--- src/rtl/input_cond_pkg.sv ---
// Shared types and default parameters for the board input conditioner.
package input_cond_pkg;

    // Command latch state: IDLE waits for a press, HOLD keeps a command until acked.
    typedef enum logic {COND_IDLE, COND_HOLD} cond_state_e;

    localparam int unsigned DEFAULT_DEBOUNCE_CYCLES = 1000;
    localparam int unsigned DEFAULT_SYNC_STAGES     = 2;

endpackage

--- src/rtl/debounce_channel.sv ---
// One input channel: N-flop synchroniser, saturating-free debounce counter and
// stable-level register.
// Ports:
//   clock, reset  system clock, synchronous active-high reset
//   raw           asynchronous input
//   level         debounced level (registered)
//   accept_c      combinational: level will take the synced value at the next edge
module debounce_channel
    import input_cond_pkg::*;
#(
    parameter int unsigned SYNC_STAGES     = DEFAULT_SYNC_STAGES,
    parameter int unsigned DEBOUNCE_CYCLES = DEFAULT_DEBOUNCE_CYCLES
) (
    input  logic clock,
    input  logic reset,
    input  logic raw,
    output logic level,
    output logic accept_c
);

    localparam int unsigned CNT_W = $clog2(DEBOUNCE_CYCLES + 1);

    logic [SYNC_STAGES-1:0] sync_q;
    logic [CNT_W-1:0]       cnt_q;
    logic                   synced;

    assign synced = sync_q[SYNC_STAGES-1];

    // Synchroniser chain, raw enters at bit 0.
    always_ff @(posedge clock) begin
        if (reset) begin
            sync_q <= '0;
        end else begin
            sync_q <= {sync_q[SYNC_STAGES-2:0], raw};
        end
    end

    // Accept on the DEBOUNCE_CYCLES-th consecutive differing sample; the counter
    // is cleared at that point, so it never exceeds DEBOUNCE_CYCLES-1.
    assign accept_c = (synced != level) && (cnt_q == CNT_W'(DEBOUNCE_CYCLES - 1));

    // Debounce counter and stable level.
    always_ff @(posedge clock) begin
        if (reset) begin
            cnt_q <= '0;
            level <= 1'b0;
        end else if (synced == level) begin
            cnt_q <= '0;
        end else if (accept_c) begin
            cnt_q <= '0;
            level <= synced;
        end else begin
            cnt_q <= cnt_q + CNT_W'(1);
        end
    end

endmodule

--- src/rtl/input_conditioner.sv ---
// Front end for board buttons and switches: synchronise and debounce every
// input, generate rising-edge pulses for buttons, and latch the first press as
// a command {buttons, switch snapshot} held until acknowledged.
// Optional macro INPUT_COND_FALL_PULSE_EN adds btn_fall (falling-edge pulses).
// Ports:
//   clock, reset  system clock, synchronous active-high reset
//   btn_raw       asynchronous button inputs
//   sw_raw        asynchronous switch inputs
//   btn_level     debounced button levels
//   btn_rise      1-cycle pulse per debounced 0->1 button transition
//   btn_fall      (optional) 1-cycle pulse per debounced 1->0 transition
//   sw_level      debounced switch levels
//   cmd_valid     command pending
//   cmd_btn       btn_rise vector captured with the command
//   cmd_sw        sw_level captured with the command
//   cmd_ack       consumer accepts the pending command
//   cmd_drop      sticky: a press arrived while a command was pending
module input_conditioner
    import input_cond_pkg::*;
#(
    parameter int unsigned NUM_BTN         = 3,
    parameter int unsigned NUM_SW          = 2,
    parameter int unsigned SYNC_STAGES     = DEFAULT_SYNC_STAGES,
    parameter int unsigned DEBOUNCE_CYCLES = DEFAULT_DEBOUNCE_CYCLES
) (
    input  logic               clock,
    input  logic               reset,
    input  logic [NUM_BTN-1:0] btn_raw,
    input  logic [NUM_SW-1:0]  sw_raw,
    output logic [NUM_BTN-1:0] btn_level,
    output logic [NUM_BTN-1:0] btn_rise,
`ifdef INPUT_COND_FALL_PULSE_EN
    output logic [NUM_BTN-1:0] btn_fall,
`endif
    output logic [NUM_SW-1:0]  sw_level,
    output logic               cmd_valid,
    output logic [NUM_BTN-1:0] cmd_btn,
    output logic [NUM_SW-1:0]  cmd_sw,
    input  logic               cmd_ack,
    output logic               cmd_drop
);

    logic [NUM_BTN-1:0] btn_accept;
    logic [NUM_SW-1:0]  unused_sw_accept;

    // Debounce channels.
    for (genvar i = 0; i < NUM_BTN; i++) begin : g_btn
        debounce_channel #(
            .SYNC_STAGES     (SYNC_STAGES),
            .DEBOUNCE_CYCLES (DEBOUNCE_CYCLES)
        ) u_chan (
            .clock    (clock),
            .reset    (reset),
            .raw      (btn_raw[i]),
            .level    (btn_level[i]),
            .accept_c (btn_accept[i])
        );
    end

    for (genvar i = 0; i < NUM_SW; i++) begin : g_sw
        debounce_channel #(
            .SYNC_STAGES     (SYNC_STAGES),
            .DEBOUNCE_CYCLES (DEBOUNCE_CYCLES)
        ) u_chan (
            .clock    (clock),
            .reset    (reset),
            .raw      (sw_raw[i]),
            .level    (sw_level[i]),
            .accept_c (unused_sw_accept[i])
        );
    end

    // Edge pulses are registered alongside the level update, so they coincide
    // with the first cycle of the new level. An accept always flips the level,
    // so the current level gives the direction.
    always_ff @(posedge clock) begin
        if (reset) begin
            btn_rise <= '0;
        end else begin
            btn_rise <= btn_accept & ~btn_level;
        end
    end

`ifdef INPUT_COND_FALL_PULSE_EN
    always_ff @(posedge clock) begin
        if (reset) begin
            btn_fall <= '0;
        end else begin
            btn_fall <= btn_accept & btn_level;
        end
    end
`endif

    cond_state_e        state_q, state_d;
    logic               valid_d;
    logic [NUM_BTN-1:0] btn_d;
    logic [NUM_SW-1:0]  sw_d;
    logic               drop_d;
    logic               any_rise;

    assign any_rise = |btn_rise;

    // Command FSM state and output registers.
    always_ff @(posedge clock) begin
        if (reset) begin
            state_q   <= COND_IDLE;
            cmd_valid <= 1'b0;
            cmd_btn   <= '0;
            cmd_sw    <= '0;
            cmd_drop  <= 1'b0;
        end else begin
            state_q   <= state_d;
            cmd_valid <= valid_d;
            cmd_btn   <= btn_d;
            cmd_sw    <= sw_d;
            cmd_drop  <= drop_d;
        end
    end

    // Command FSM next-state logic.
    always_comb begin
        state_d = state_q;
        valid_d = cmd_valid;
        btn_d   = cmd_btn;
        sw_d    = cmd_sw;
        drop_d  = cmd_drop;
        case (state_q)
            COND_IDLE: begin
                if (any_rise) begin
                    btn_d   = btn_rise;
                    sw_d    = sw_level;
                    valid_d = 1'b1;
                    state_d = COND_HOLD;
                end
            end
            COND_HOLD: begin
                if (cmd_ack) begin
                    if (any_rise) begin
                        // Back-to-back: replace the acked command in place.
                        btn_d = btn_rise;
                        sw_d  = sw_level;
                    end else begin
                        valid_d = 1'b0;
                        state_d = COND_IDLE;
                    end
                end else if (any_rise) begin
                    drop_d = 1'b1;
                end
            end
            default: begin
                state_d = COND_IDLE;
                valid_d = 1'b0;
            end
        endcase
    end

endmodule

--- config.mk ---
export PLATFORM = asap7
export DESIGN_NAME = input_conditioner
export DESIGN_NICKNAME = d
export VERILOG_FILES = /design/src/rtl/input_cond_pkg.sv /design/src/rtl/debounce_channel.sv /design/src/rtl/input_conditioner.sv
export SDC_FILE = /design/constraint.sdc
export NUM_CORES = 1
export LEC_CHECK = 0
export BUFFER_PORTS_ARGS = -buffer_cell BUFx2_ASAP7_75t_R
export CELL_PAD_IN_SITES_DETAIL_PLACEMENT = 0
export CELL_PAD_IN_SITES_GLOBAL_PLACEMENT = 1
export CORE_MARGIN = 3
export CORE_UTILIZATION = 34
export CORNER = TC
export DETAILED_ROUTE_END_ITERATION = 10
export PLACE_DENSITY = 0.62
export SYNTH_ARGS = -nofsm -noshare
export SYNTH_HDL_FRONTEND = slang
export SYNTH_HIERARCHICAL = 1
export SYNTH_MINIMUM_KEEP_SIZE = 0
export SYNTH_SLANG_ARGS = --single-unit
--- constraint.sdc ---
# times in ps, capacitances in fF
create_clock -name clock -period 390 [get_ports clock]
set_input_delay 0 -clock clock [delete_from_list [all_inputs] [get_ports clock]]
set_output_delay 0 -clock clock [all_outputs]
set_load 5 [all_outputs]
# ---- Word-level counts from Yosys, hierarchy flattened
# Cells that the tools add are included.
dict set report totals {
  inputBits 8
  elab_cells 84
  register_bits 76
}
dict set report classes {
  mux 13
  eq_ne 18
  addsub 5
  bitwise 9
  reduce_logical 18
}
# op n
set op_table {}
lappend op_table {{10-bit by 1-bit adder with 10-bit output (second input constant)} 5}
lappend op_table {{10-bit equality test (second input constant)} 5}
lappend op_table {{3-bit OR reduction} 6}
lappend op_table {{2-bit AND reduction} 5}
lappend op_table {{1-bit inverter} 7}
lappend op_table {{3-bit 2-to-1 mux} 2}
lappend op_table {{2-bit inequality test (second input constant)} 3}
lappend op_table {{3-bit case mux with 2 select lines} 1}
lappend op_table {{3-bit AND reduction} 2}
lappend op_table {{1-bit equality test} 5}
lappend op_table {{1-bit logical AND} 5}
lappend op_table {{1-bit 2-to-1 mux} 5}
lappend op_table {{1-bit inequality test} 5}
lappend op_table {{2-bit 2-to-1 mux} 2}
lappend op_table {{1-bit case mux with 2 select lines} 2}
lappend op_table {{2-bit case mux with 2 select lines} 1}
lappend op_table {{3-bit bitwise AND} 1}
lappend op_table {{3-bit inverter} 1}

# ---- Logic depth before layout (Yosys ltp)
# Gate-level depths: netlist of run 1.
dict set report logic_depth {
  ltp_word 4
  mapped_depth 6
  depth_no_buf 4
}

# ---- Modules after synthesis
# Netlist of run 1, hierarchy kept.
# module n_inst cells_per_inst area_per_inst_um2
set modules_own_cells {}
lappend modules_own_cells {debounce_channel 5 64 9.419}
lappend modules_own_cells {input_conditioner 1 49 6.357}

# ---- Least setup slack after synthesis of run 1
# OpenSTA, ideal clock, no wires.
dict set report synth_timing {
  kind {reg2reg}
  from {register g_btn[0].u_chan.cnt_q[6]}
  to {register btn_rise[0]}
  synth_period_minus_slack_ps 233.0
  stages_incl_launch_ff 6
  setup_slack_ps 157.0
  path_buffers 1
  arrival_time_ps 212.6
  required_ps 369.6
  path_cell_list {DFFHQNx1 OR4x1 OR4x1 BUFx6f NOR2x1 AND3x1}
}
dict set report synth_between {
  elab_chain_cells 3
}
# item line
set synth_lines {}
lappend synth_lines {{from (decl)} debounce_channel.sv:24} ;# logic [CNT_W-1:0] cnt_q;
lappend synth_lines {{from (signal assigned)} debounce_channel.sv:53} ;# cnt_q <= cnt_q + CNT_W'(1);
lappend synth_lines {{10-bit equality test} debounce_channel.sv:40} ;# assign accept_c = (synced != level) && (cnt_q == CNT_W'(DEBOUNCE_CYCLES - 1));
lappend synth_lines {{1-bit logical AND} debounce_channel.sv:40}
lappend synth_lines {{via btn_accept[0]} input_conditioner.sv:43} ;# logic [NUM_BTN-1:0] btn_accept;
lappend synth_lines {{3-bit bitwise AND} input_conditioner.sv:80} ;# btn_rise <= btn_accept & ~btn_level;
lappend synth_lines {{to (signal assigned)} input_conditioner.sv:80}
lappend synth_lines {{to (decl)} input_conditioner.sv:31} ;# output logic [NUM_BTN-1:0] btn_rise,
# The timed path passes the listed nets, and every way through them passes these cells.
# A chain may end at the register's enable or synchronous reset.

# ---- Worst setup path in the final report of run 1
dict set report layout_timing {
  from {register g_btn[2].u_chan.cnt_q[5]}
  to {register g_btn[2].u_chan.cnt_q[9]}
}
dict set report layout_between {
  elab_chain_cells 3
  word_cells_on_any_way 4
}
# item line
set layout_lines {}
lappend layout_lines {{from (decl)} debounce_channel.sv:24}
lappend layout_lines {{from (signal assigned)} debounce_channel.sv:53}
lappend layout_lines {{parallel branches: the longest is 3 deep, another holds 10-bit by 1-bit adder with 10-bit output} n/a}
# Parallel ways; which one is timed is not known.

==> run_results.csv, run 1 <==
group,metric,value,unit
synth,syn_area,53.3,µm²
detailed_routing,drt.antenna.violating_nets,0,
worst_setup_path,path_common_cell,"OR4x1",
synth,synth_nets,375,
grt,globalRouteOverflowTotal,0,
timing,finalSetupViolCount,0,
clocking,cts_buffers,9,
place,dpl_cell_area,53.9,µm²
flow_run,maxCapViolations,0,
detailed_routing,via_per_inst,6.42,
finish,final_util,0.376,
worst_setup_path,crit_type,"register to register",
grt,grt.m3_usage,0.0566,
timing,hold_viol,0,
worst_setup_path,cp_slowest_cell,"DFFHQNx1",
power_and_ir_drop,p_leak,49.3,nW
worst_setup_path,start_kind,"register",
grt,grt_start_max_net_pins,26,
worst_setup_path,cp.depth,3,
min_path,hold_path.class,"input pin to register",
timing,fmax,3810,MHz
floorplan,start_util,0.352,
power_and_ir_drop,p_sw_frac,0.204,
place,dp.cells,453,
grt,first_global_vias,2968,
worst_setup_path,slowest_delay,76,ps
timing,rsz0062_at_grt,"false",
worst_setup_path,cp.arrival,320,ps
synth,avgSynthCellArea,0.145,µm²
place,dp_hpwl,603,µm
detailed_routing,drt_iter0_drc,50,
detailed_routing,route.detailed.drc,0,
clocking,clock-sinks,76,
finish,multiInputGateArea,25.8,µm²
synth,netlist_instances,367,
clocking,clkLatencyLatePin,63,ps
detailed_routing,wl,849,µm
min_path,holdPathEnd,"g_sw[0].u_chan/sync_q[0]",
finish,nets,402,
worst_setup_path,reg2reg_depth,3,
finish,antenna_cells,0,
worst_setup_path,r2r_slack,128,ps
clocking,cts_tree,"done",
worst_setup_path,reg2reg_to,"g_btn[2].u_chan/cnt_q[9]",
min_path,hold_depth,5,
status,outcome,"finished, final reports clean",
power_and_ir_drop,vdd_drop_max,0.00196,V
timing,relSlewSlack,0.575,
floorplan,fp.coreArea,152,µm²
finish,fin_area,57.0,µm²
finish,finalNonFillerCells,487,
timing,slew_viol_final,0,
place,gp_congestion,0.533,
clocking,htree_levels,3,
clocking,cts_resized,0,
min_path,hp-start,"sw_raw[0]",
power_and_ir_drop,seq_power_share,0.583,
timing,fin_setup_tns,0,ps
worst_setup_path,required,448,ps
place,dp_slack,134,ps
worst_setup_path,crit_fanout,11,
timing,worst_pin_slew,136,ps
power_and_ir_drop,share_comb_of_total_power,0.029,
timing,setup_slack,128,ps
grt,grt_first_pass_wirelength,1400,µm
timing,whs,4.56,ps
detailed_routing,wire_per_inst,1.74,µm
clocking,cts.root.buffer_cell,"BUFx4",
grt,grt_usage,0.0315,
timing,finalCritPeriodShare,0.672,
finish,area_delta_synth_final,7.06,%
worst_setup_path,path_cells,"OR4x1 -> OR4x1 -> OA211x2",
grt,m4_usage,0.0178,
detailed_routing,drt-pass1-iter-count,3,
floorplan,rows,45,
timing,post-route-min-period,262,ps
synth,ys_warn_count,37,
worst_setup_path,cp-end-kind,"register",
power_and_ir_drop,netSwitchingPower,81.2,µW
detailed_routing,vias,3127,
power_and_ir_drop,pwr-share-clk,0.388,
timing,skew,4.11,ps
power_and_ir_drop,power.density_cell_area,7000,nW/µm²
power_and_ir_drop,intPower,318,µW
worst_setup_path,startpoint,"g_btn[2].u_chan/cnt_q[5]",
finish,drive_gt1_frac,0.348,
worst_setup_path,r2r-start,"g_btn[2].u_chan/cnt_q[5]",
worst_setup_path,critPathTopFamily,"simple AND/OR/NAND/NOR gates",
grt,use_m2,0.0695,
clocking,cts_buffer_depth,2,
floorplan,die_area,343,µm²
finish,register_area,22.2,µm²
floorplan,io_pins,23,
place,port_buffers,22,
floorplan,die_y,18.5,µm
grt,busiest_layer,"M2",
floorplan,die_x,18.5,µm
finish,fillers,730,
worst_setup_path,crit_buf_inv,0,
clocking,path_clk_slew,22,ps
power_and_ir_drop,power,399,µW
-- registers in the layout, summed over array words and instances, names as in the netlist, 2 cells and up --
register,flops
cmd_sw,2
g_btn.u_chan/cnt_q,30
g_sw.u_chan/cnt_q,20
g_btn.u_chan/sync_q,6
g_btn.u_chan/level,3
btn_rise,3
cmd_btn,3
g_sw.u_chan/sync_q,4
g_sw.u_chan/level,2
-- power by group through the flow --
stage / Sequential, mW / Clock, mW / Combinational [mW]
final: 0.233 / 0.155 / 0.0117
after global placement: 0.242 / 0 / 0.00849
after global routing: 0.233 / 0.166 / 0.0126
after CTS: 0.233 / 0.159 / 0.0115
after detailed placement: 0.242 / 0 / 0.00850
after floorplan: 0.241 / 0 / 0.00665
-- worst max-delay path by stage --
stage	endpoint	slack [ps]
6_report	g_btn[2].u_chan/cnt_q[9]	128
5_1_grt	g_btn[2].u_chan/cnt_q[9]	120
4_1_cts	g_btn[2].u_chan/cnt_q[9]	131
3_5_place_dp	btn_rise[2]	134
3_3_place_gp	btn_rise[0]	137
2_1_floorplan	btn_rise[0]	157
-- per-layer routing --
layer / part of all wire / routed length [µm]
M7: 0 / 0
M6: 0 / 0
M5: 0.026 / 22
M4: 0.064 / 54
M3: 0.47 / 397
M2: 0.44 / 374
-- tightest hold or removal path, stage by stage --
cell	delay, ps
BUFx2	15
BUFx2	17
BUFx2	17
AND2x2	17
BUFx2	17
-- final cells by class --
class | instances | share of cell area
clock buffers | 14 | 0.0302
inverters | 39 | 0.0299
multi-input cells | 226 | 0.452
flip-flops and latches | 76 | 0.389
well taps | 90 | 0.0460
repair buffers | 42 | 0.0537
-- what timing repair did --
action | in CTS | in global routing
hold buffers | 18 | 2
endpoints found under the hold margin | 15 | 2
endpoints found under the setup margin | 0 | 0
setup buffers | 0 | 0
-- placed cells by master (no fill, tap or decap), types with 6 or more instances in the layout --
cell       n
BUFx2     43
OAI21x1   25
INVx1     39
OR2x2     11
NAND2x1    6
DFFHQNx1  76
OR4x1     10
XOR2x2    10
NOR2x1    26
OA211x2    9
OR3x1     10
XNOR2x2   10
NOR3x1    10
AND4x2    20
BUFx4      9
AND3x1    29
Power figures use the tool's default switching activity.
==> run 2: changes to the inputs <==
PLACE_DENSITY = 0.64   (was 0.62)
clock period = 221 ps   (was 390 ps; I/O delays follow)
==> run 2 against run 1 <==
Net effect:
- clock power grew 70%
- core utilization rose by 4.4 points
- sequential cell count is the same
- die area is the same
- final area grew 12%
- final cell count up 15%
- power rose by 75%
- largest power group unchanged
==> run_results.csv, run 2 (synthesized netlist as in run 1, its figures left out) <==
group,metric,value,unit
detailed_routing,drt.antenna.violating_nets,0,
detailed_routing,wl,914,µm
place,port_buffers,22,
worst_setup_path,slowest_delay,64,ps
power_and_ir_drop,vdd_drop_max,0.00321,V
grt,first_global_vias,3375,
floorplan,rows,45,
detailed_routing,route.detailed.drc,0,
finish,largestRegisters,"g_btn.u_chan/cnt_q: 30 flops, g_sw.u_chan/cnt_q: 20 flops, g_btn.u_chan/sync_q: 6 flops",
min_path,holdPathEnd,"g_btn[1].u_chan/sync_q[0]",
detailed_routing,drt-pass1-iter-count,3,
clocking,path_clk_slew,23,ps
worst_setup_path,cp-end-kind,"register",
finish,area_delta_synth_final,19.7,%
timing,fmax,4610,MHz
floorplan,io_pins,23,
clocking,clock-sinks,76,
timing,hold_viol,0,
worst_setup_path,reg2reg_to,"g_btn[0].u_chan/cnt_q[8]",
floorplan,die_y,18.5,µm
detailed_routing,vias,3493,
finish,nets,476,
finish,antenna_cells,0,
grt,grt_start_max_net_pins,17,
power_and_ir_drop,p_leak,65.3,nW
worst_setup_path,start_kind,"register",
worst_setup_path,crit_buf_inv,1,
grt,grt_usage,0.0330,
worst_setup_path,crit_type,"register to register",
worst_setup_path,required,271,ps
power_and_ir_drop,power.density_cell_area,10900,nW/µm²
timing,relSlewSlack,0.743,
finish,drive_gt1_frac,0.451,
detailed_routing,drt_iter0_drc,103,
detailed_routing,via_per_inst,6.22,
finish,largest_reg_flops,30,
min_path,hold_path.class,"input pin to register",
finish,layout_common_cells,"DFFHQNx1 (76), BUFx3 (69), BUFx2 (43)",
finish,top_register,"g_btn.u_chan/cnt_q",
floorplan,fp.coreArea,152,µm²
power_and_ir_drop,seq_power_share,0.587,
grt,grt_first_pass_wirelength,1490,µm
place,dp_hpwl,689,µm
worst_setup_path,reg2reg_depth,4,
floorplan,start_util,0.352,
grt,globalRouteOverflowTotal,0,
min_path,hp-start,"btn_raw[1]",
power_and_ir_drop,intPower,549,µW
timing,finalSetupViolCount,0,
min_path,hold_depth,5,
detailed_routing,wire_per_inst,1.63,µm
timing,slew_viol_final,0,
finish,layout_commonest_cell,"DFFHQNx1",
timing,skew,3.95,ps
floorplan,die_x,18.5,µm
clocking,htree_levels,3,
worst_setup_path,critPathTopFamily,"simple AND/OR/NAND/NOR gates",
clocking,cts_buffer_depth,2,
place,gp_congestion,0.520,
worst_setup_path,crit_fanout,5,
clocking,cts_buffers,9,
finish,fillers,730,
clocking,cts_resized,0,
worst_setup_path,path_cells,"OR5x1 -> BUFx3 -> OAI21x1 -> AND4x2",
place,dpl_cell_area,59.9,µm²
flow_run,maxCapViolations,0,
worst_setup_path,cp_slowest_cell,"DFFHQNx1",
power_and_ir_drop,p_sw_frac,0.212,
timing,worst_pin_slew,82.2,ps
worst_setup_path,cp.arrival,267,ps
power_and_ir_drop,share_comb_of_total_power,0.035,
finish,final_util,0.421,
floorplan,die_area,343,µm²
clocking,clkLatencyLatePin,63,ps
finish,fin_area,63.7,µm²
power_and_ir_drop,netSwitchingPower,148,µW
status,outcome,"finished, final reports clean",
worst_setup_path,r2r_slack,4,ps
clocking,cts_tree,"done",
timing,finalCritPeriodShare,0.982,
worst_setup_path,r2r-start,"g_btn[0].u_chan/cnt_q[0]",
power_and_ir_drop,pwr-share-clk,0.379,
timing,rsz0062_at_grt,"true",
clocking,cts.root.buffer_cell,"BUFx4",
timing,post-route-min-period,217,ps
==> run 2: cell types whose count changed in the layout (fill, tap and decap cells not counted), sizes merged <==
cell / change
BUF: +75
==> run 2: per-layer routing <==
metal / vias up / routed length, µm / part of all wire / track usage
M7: - / 0 / 0 / 0
M6: 0 / 0 / 0 / 0
M5: 2 / 25 / 0.027 / 0.0120
M3: 92 / 439 / 0.48 / 0.0626
M2: 1901 / 399 / 0.44 / 0.0734
M4: 23 / 49 / 0.054 / 0.0124
M1: 1475 / - / - / -
==> run 2: how the worst max path moves through the flow <==
| stage | startpoint | depth (start not counted) | slack [ps] | endpoint |
|---|---|---|---|---|
| after detailed placement | g_btn[0].u_chan/cnt_q[2] | 4 | -8 | g_btn[0].u_chan/cnt_q[8] |
| after global placement | g_btn[0].u_chan/cnt_q[2] | 4 | -6 | g_btn[0].u_chan/cnt_q[8] |
| after CTS | g_btn[0].u_chan/cnt_q[9] | 4 | 3 | g_btn[0].u_chan/cnt_q[4] |
| final | g_btn[0].u_chan/cnt_q[0] | 4 | 4 | g_btn[0].u_chan/cnt_q[8] |
| after global routing | g_btn[0].u_chan/cnt_q[0] | 4 | -2 | g_btn[0].u_chan/cnt_q[8] |
| after floorplan | g_btn[0].u_chan/cnt_q[1] | 5 | -12 | btn_rise[0] |
==> run 2: area by class of cell <==
cell class | instances | area, µm² | share of cell area
timing repair buffer | 116 | 9.83 | 0.154
clock buffer | 15 | 1.66 | 0.0261
inverter | 39 | 1.71 | 0.0268
tap | 90 | 2.62 | 0.0412
multi-input combinational | 226 | 25.8 | 0.404
sequential | 76 | 22.2 | 0.348
==> run 2: repair_timing <==
| action | 4_1_cts | 5_1_grt |
|---|---|---|
| pin swaps | 1 | 10 |
| setup buffers | 1 | 7 |
| hold endpoints to repair | 14 | 0 |
| hold buffers | 20 | 0 |
| setup endpoints to repair | 3 | 10 |
==> run 2: stage by stage <==
| stage | hold WS, ps | power (mW) | TNS, ps | instances | setup slack (ps) |
|---|---|---|---|---|---|
| after global routing | 0.991 | 0.719 | -3.03 | 562 | -1.75 |
| final | 4.12 | 0.697 | 0 | 562 | 3.87 |
| after global placement | 22.9 | 0.444 | -10.8 | 519 | -6.38 |
| after floorplan | -5.29 | 0.438 | -33.7 | 367 | -11.7 |
| after detailed placement | 22.9 | 0.445 | -13.8 | 519 | -8.03 |
| after CTS | 1.70 | 0.703 | 0 | 555 | 2.97 |
==> run 2: worst register-to-register path, stage by stage (launching register included) <==
cell and delay [ps]:
DFFHQNx1 64, OR5x1 62, BUFx3 31, OAI21x1 12
AND4x2 36
==> run 2: power by group through the flow <==
stage / Clock [mW] / Combinational, mW / Sequential [mW]
finish: 0.264 / 0.0242 / 0.409
global placement: 0 / 0.0179 / 0.427
floorplan: 0 / 0.0117 / 0.426
detailed placement: 0 / 0.0180 / 0.427
global route: 0.284 / 0.0257 / 0.409
CTS: 0.269 / 0.0241 / 0.409
==> run 3: changes to the inputs <==
PLACE_DENSITY = unset   (was 0.64)
PLACE_DENSITY_LB_ADDON = 0.05   (was unset)
SYNTH_HIERARCHICAL = unset   (was 1)
SYNTH_MINIMUM_KEEP_SIZE = unset   (was 0)
==> run 3 against run 2 <==
Net effect:
- fmax shrank 3.4%
- sequential share of layout area increased by 2.8 points
- critical path type unchanged
- clock-buffer cell count decreased by 1
- global-route usage is 0.086 points higher
- first-iteration DRC count shrank 65%
- the run now ends with setup timing unresolved
- worst setup slack worse by 7.7 ps
==> run_results.csv, run 3 <==
group,metric,value,unit
synth,syn_area,44.5,µm²
finish,largestRegisters,"g_btn.u_chan.cnt_q: 30 flops, g_sw.u_chan.cnt_q: 20 flops, g_btn.u_chan.sync_q: 6 flops",
clocking,htree_levels,3,
timing,worst_pin_slew,56.6,ps
finish,top_register,"g_btn.u_chan.cnt_q",
synth,yosysMostFrequentCell,"DFFHQNx1",
synth,synth_nets,330,
timing,relSlewSlack,0.823,
clocking,cts.root.buffer_cell,"BUFx4",
detailed_routing,drt-m2-wl,348,µm
status,outcome,"finished, violations left",
place,port_buffers,22,
clocking,clock-sinks,76,
synth,synth_top_cell_by_area,"DFFHQNx1",
synth,synthArstFlopShare,0,
detailed_routing,drt-pass1-iter-count,3,
worst_setup_path,crit_fanout,4,
detailed_routing,via_per_inst,5.61,
detailed_routing,route.m3.wl,357,µm
floorplan,die_x,17.4,µm
synth,synth_cell_type_count,21,
worst_setup_path,start_kind,"register",
worst_setup_path,path_common_cell,"OR4x1",
floorplan,io_pins,23,
worst_setup_path,required,281,ps
timing,skew,3.73,ps
place,gp_congestion,0.514,
detailed_routing,wl_m4,54,µm
timing,setup_slack,-3.80,ps
finish,area_delta_synth_final,32.7,%
finish,layout_common_cells,"BUFx3 (85), DFFHQNx1 (76), BUFx2 (46)",
timing,rsz0062_at_grt,"true",
grt,grt_start_max_net_pins,12,
timing,finalSetupViolCount,5,
synth,seq_area_frac_synth,0.498,
synth,ys_warn_count,1,
finish,layout_commonest_cell,"BUFx3",
timing,fmax,4450,MHz
worst_setup_path,path_cells,"OR4x1 -> OR4x1 -> AND2x4 -> OA211x2",
timing,slew_viol_final,0,
grt,globalRouteOverflowTotal,0,
timing,hold_viol,0,
floorplan,fp.coreArea,126,µm²
flow_run,maxCapViolations,0,
timing,finalCritPeriodShare,1.02,
floorplan,rows,41,
floorplan,die_area,304,µm²
floorplan,start_util,0.353,
worst_setup_path,slowest_delay,55,ps
detailed_routing,drt.antenna.violating_nets,0,
clocking,cts_buffer_depth,2,
worst_setup_path,crit_type,"register to register",
worst_setup_path,cp.arrival,285,ps
detailed_routing,wire_per_inst,1.48,µm
floorplan,die_y,17.4,µm
synth,yosys-top-cells-count,"DFFHQNx1 (76), AND3x1 (47), NAND2x1 (40)",
grt,first_global_vias,2954,
detailed_routing,drt_iter0_drc,36,
clocking,path_clk_slew,22,ps
grt,grt_first_pass_wirelength,1310,µm
clocking,clkLatencyLatePin,63,ps
synth,post-synth-top-area-fraction,0.498,
worst_setup_path,cp-end-kind,"register",
finish,final_util,0.468,
timing,post-route-min-period,225,ps
timing,fin_setup_tns,-5.70,ps
synth,netlist_instances,322,
place,dp_hpwl,598,µm
worst_setup_path,cp_slowest_cell,"DFFHQNx1",
status,violations,"setup timing",
finish,largest_reg_flops,30,
detailed_routing,vias,3026,
detailed_routing,route.detailed.drc,0,
synth,synth_area_leaders,"DFFHQNx1 (50%), AND3x1 (9.2%), NAND2x1 (7.9%)",
grt,grt_usage,0.0338,
synth,avgSynthCellArea,0.138,µm²
power_and_ir_drop,p_leak,64.7,nW
finish,antenna_cells,0,
power_and_ir_drop,power.density_cell_area,11600,nW/µm²
clocking,cts_tree,"done",
power_and_ir_drop,vdd_drop_max,0.00322,V
synth,ys_seq_elements,76,
detailed_routing,wl,796,µm
clocking,cts_buffers,9,
finish,drive_gt1_frac,0.444,
finish,fillers,668,
min_path,hold_path.class,"input pin to register",
finish,nets,461,
synth,synth_ff_type,"DFFHQNx1",
-- run 3: area by class of cell --
class,instances,area (µm²),share of cell area
multi-input combinational,202,19.9,0.337
timing repair buffer,137,11.9,0.201
clock inverter,1,0.0729,0.00123
inverter,27,1.18,0.0200
clock buffer,14,1.46,0.0247
tap,82,2.39,0.0405
sequential,76,22.2,0.375
-- run 3: kinds of logic after synthesis --
kind of cell,count (synthesis),share of synthesized area
XOR/XNOR,10,0.0361
flip-flops,76,0.498
buffers and inverters,44,0.0583
AND/OR/NAND/NOR,168,0.343
AO/OA/AOI/OAI,24,0.0646
-- run 3: per-stage QoR --
stage	total power, mW	hold slack (ps)	std cells	instance area [µm²]	worst slack, ps
5_1_grt	0.707	0.174	539	59.0	-7.21
6_report	0.685	4.30	539	59.0	-3.80
4_1_cts	0.692	0.628	529	57.9	-6.66
2_1_floorplan	0.439	6.05	322	44.6	-23.3
3_3_place_gp	0.447	22.7	491	54.6	-8.50
3_5_place_dp	0.447	22.8	491	54.6	-10.4
-- run 3: worst paths after layout --
| kind | start | to | slack [ps] | depth (start not counted) |
|---|---|---|---|---|
| hold reg to reg | g_sw[1].u_chan.sync_q[0] | g_sw[1].u_chan.sync_q[1] | 46 | 1 |
| setup / recovery | g_btn[0].u_chan.cnt_q[5] | g_btn[0].u_chan.cnt_q[8] | -4 | 4 |
| setup reg to reg | g_btn[0].u_chan.cnt_q[5] | g_btn[0].u_chan.cnt_q[8] | -4 | 4 |
| hold / removal | sw_raw[0] | g_sw[0].u_chan.sync_q[0] | 4 | 5 |
-- run 3: critical path: cells and delay by family, from the launching register on --
kind / cells / cell delay, ps
DFF: 1 / 55
and+or+nand+nor: 3 / 132
AOI/OAI and AO/OA: 1 / 35
-- run 3: repair_timing --
| item | CTS | global route |
|---|---|---|
| setup buffers | 4 | 8 |
| gates resized for setup | 3 | 7 |
| hold buffers | 19 | 2 |
| pin swaps | 6 | 15 |
| endpoints found under the setup margin | 28 | 40 |
| endpoints found under the hold margin | 24 | 2 |
| cloned | 0 | 0 |
-- run 3: routing by layer --
layer  GRT usage  vias up  part of all wire
M7             0        -                 0
M6             0        0                 0
M5        0.0176        0             0.044
M4        0.0165       27             0.068
M3        0.0607       67              0.45
M2        0.0717     1580              0.44
M1             -     1352                 -
-- run 3: report_power, final --
part,switching (mW),internal (mW),total (mW)
clock,0.134,0.115,0.249
sequential,0.00216,0.407,0.409
combinational,0.0102,0.0163,0.0266
total,0.146,0.539,0.685
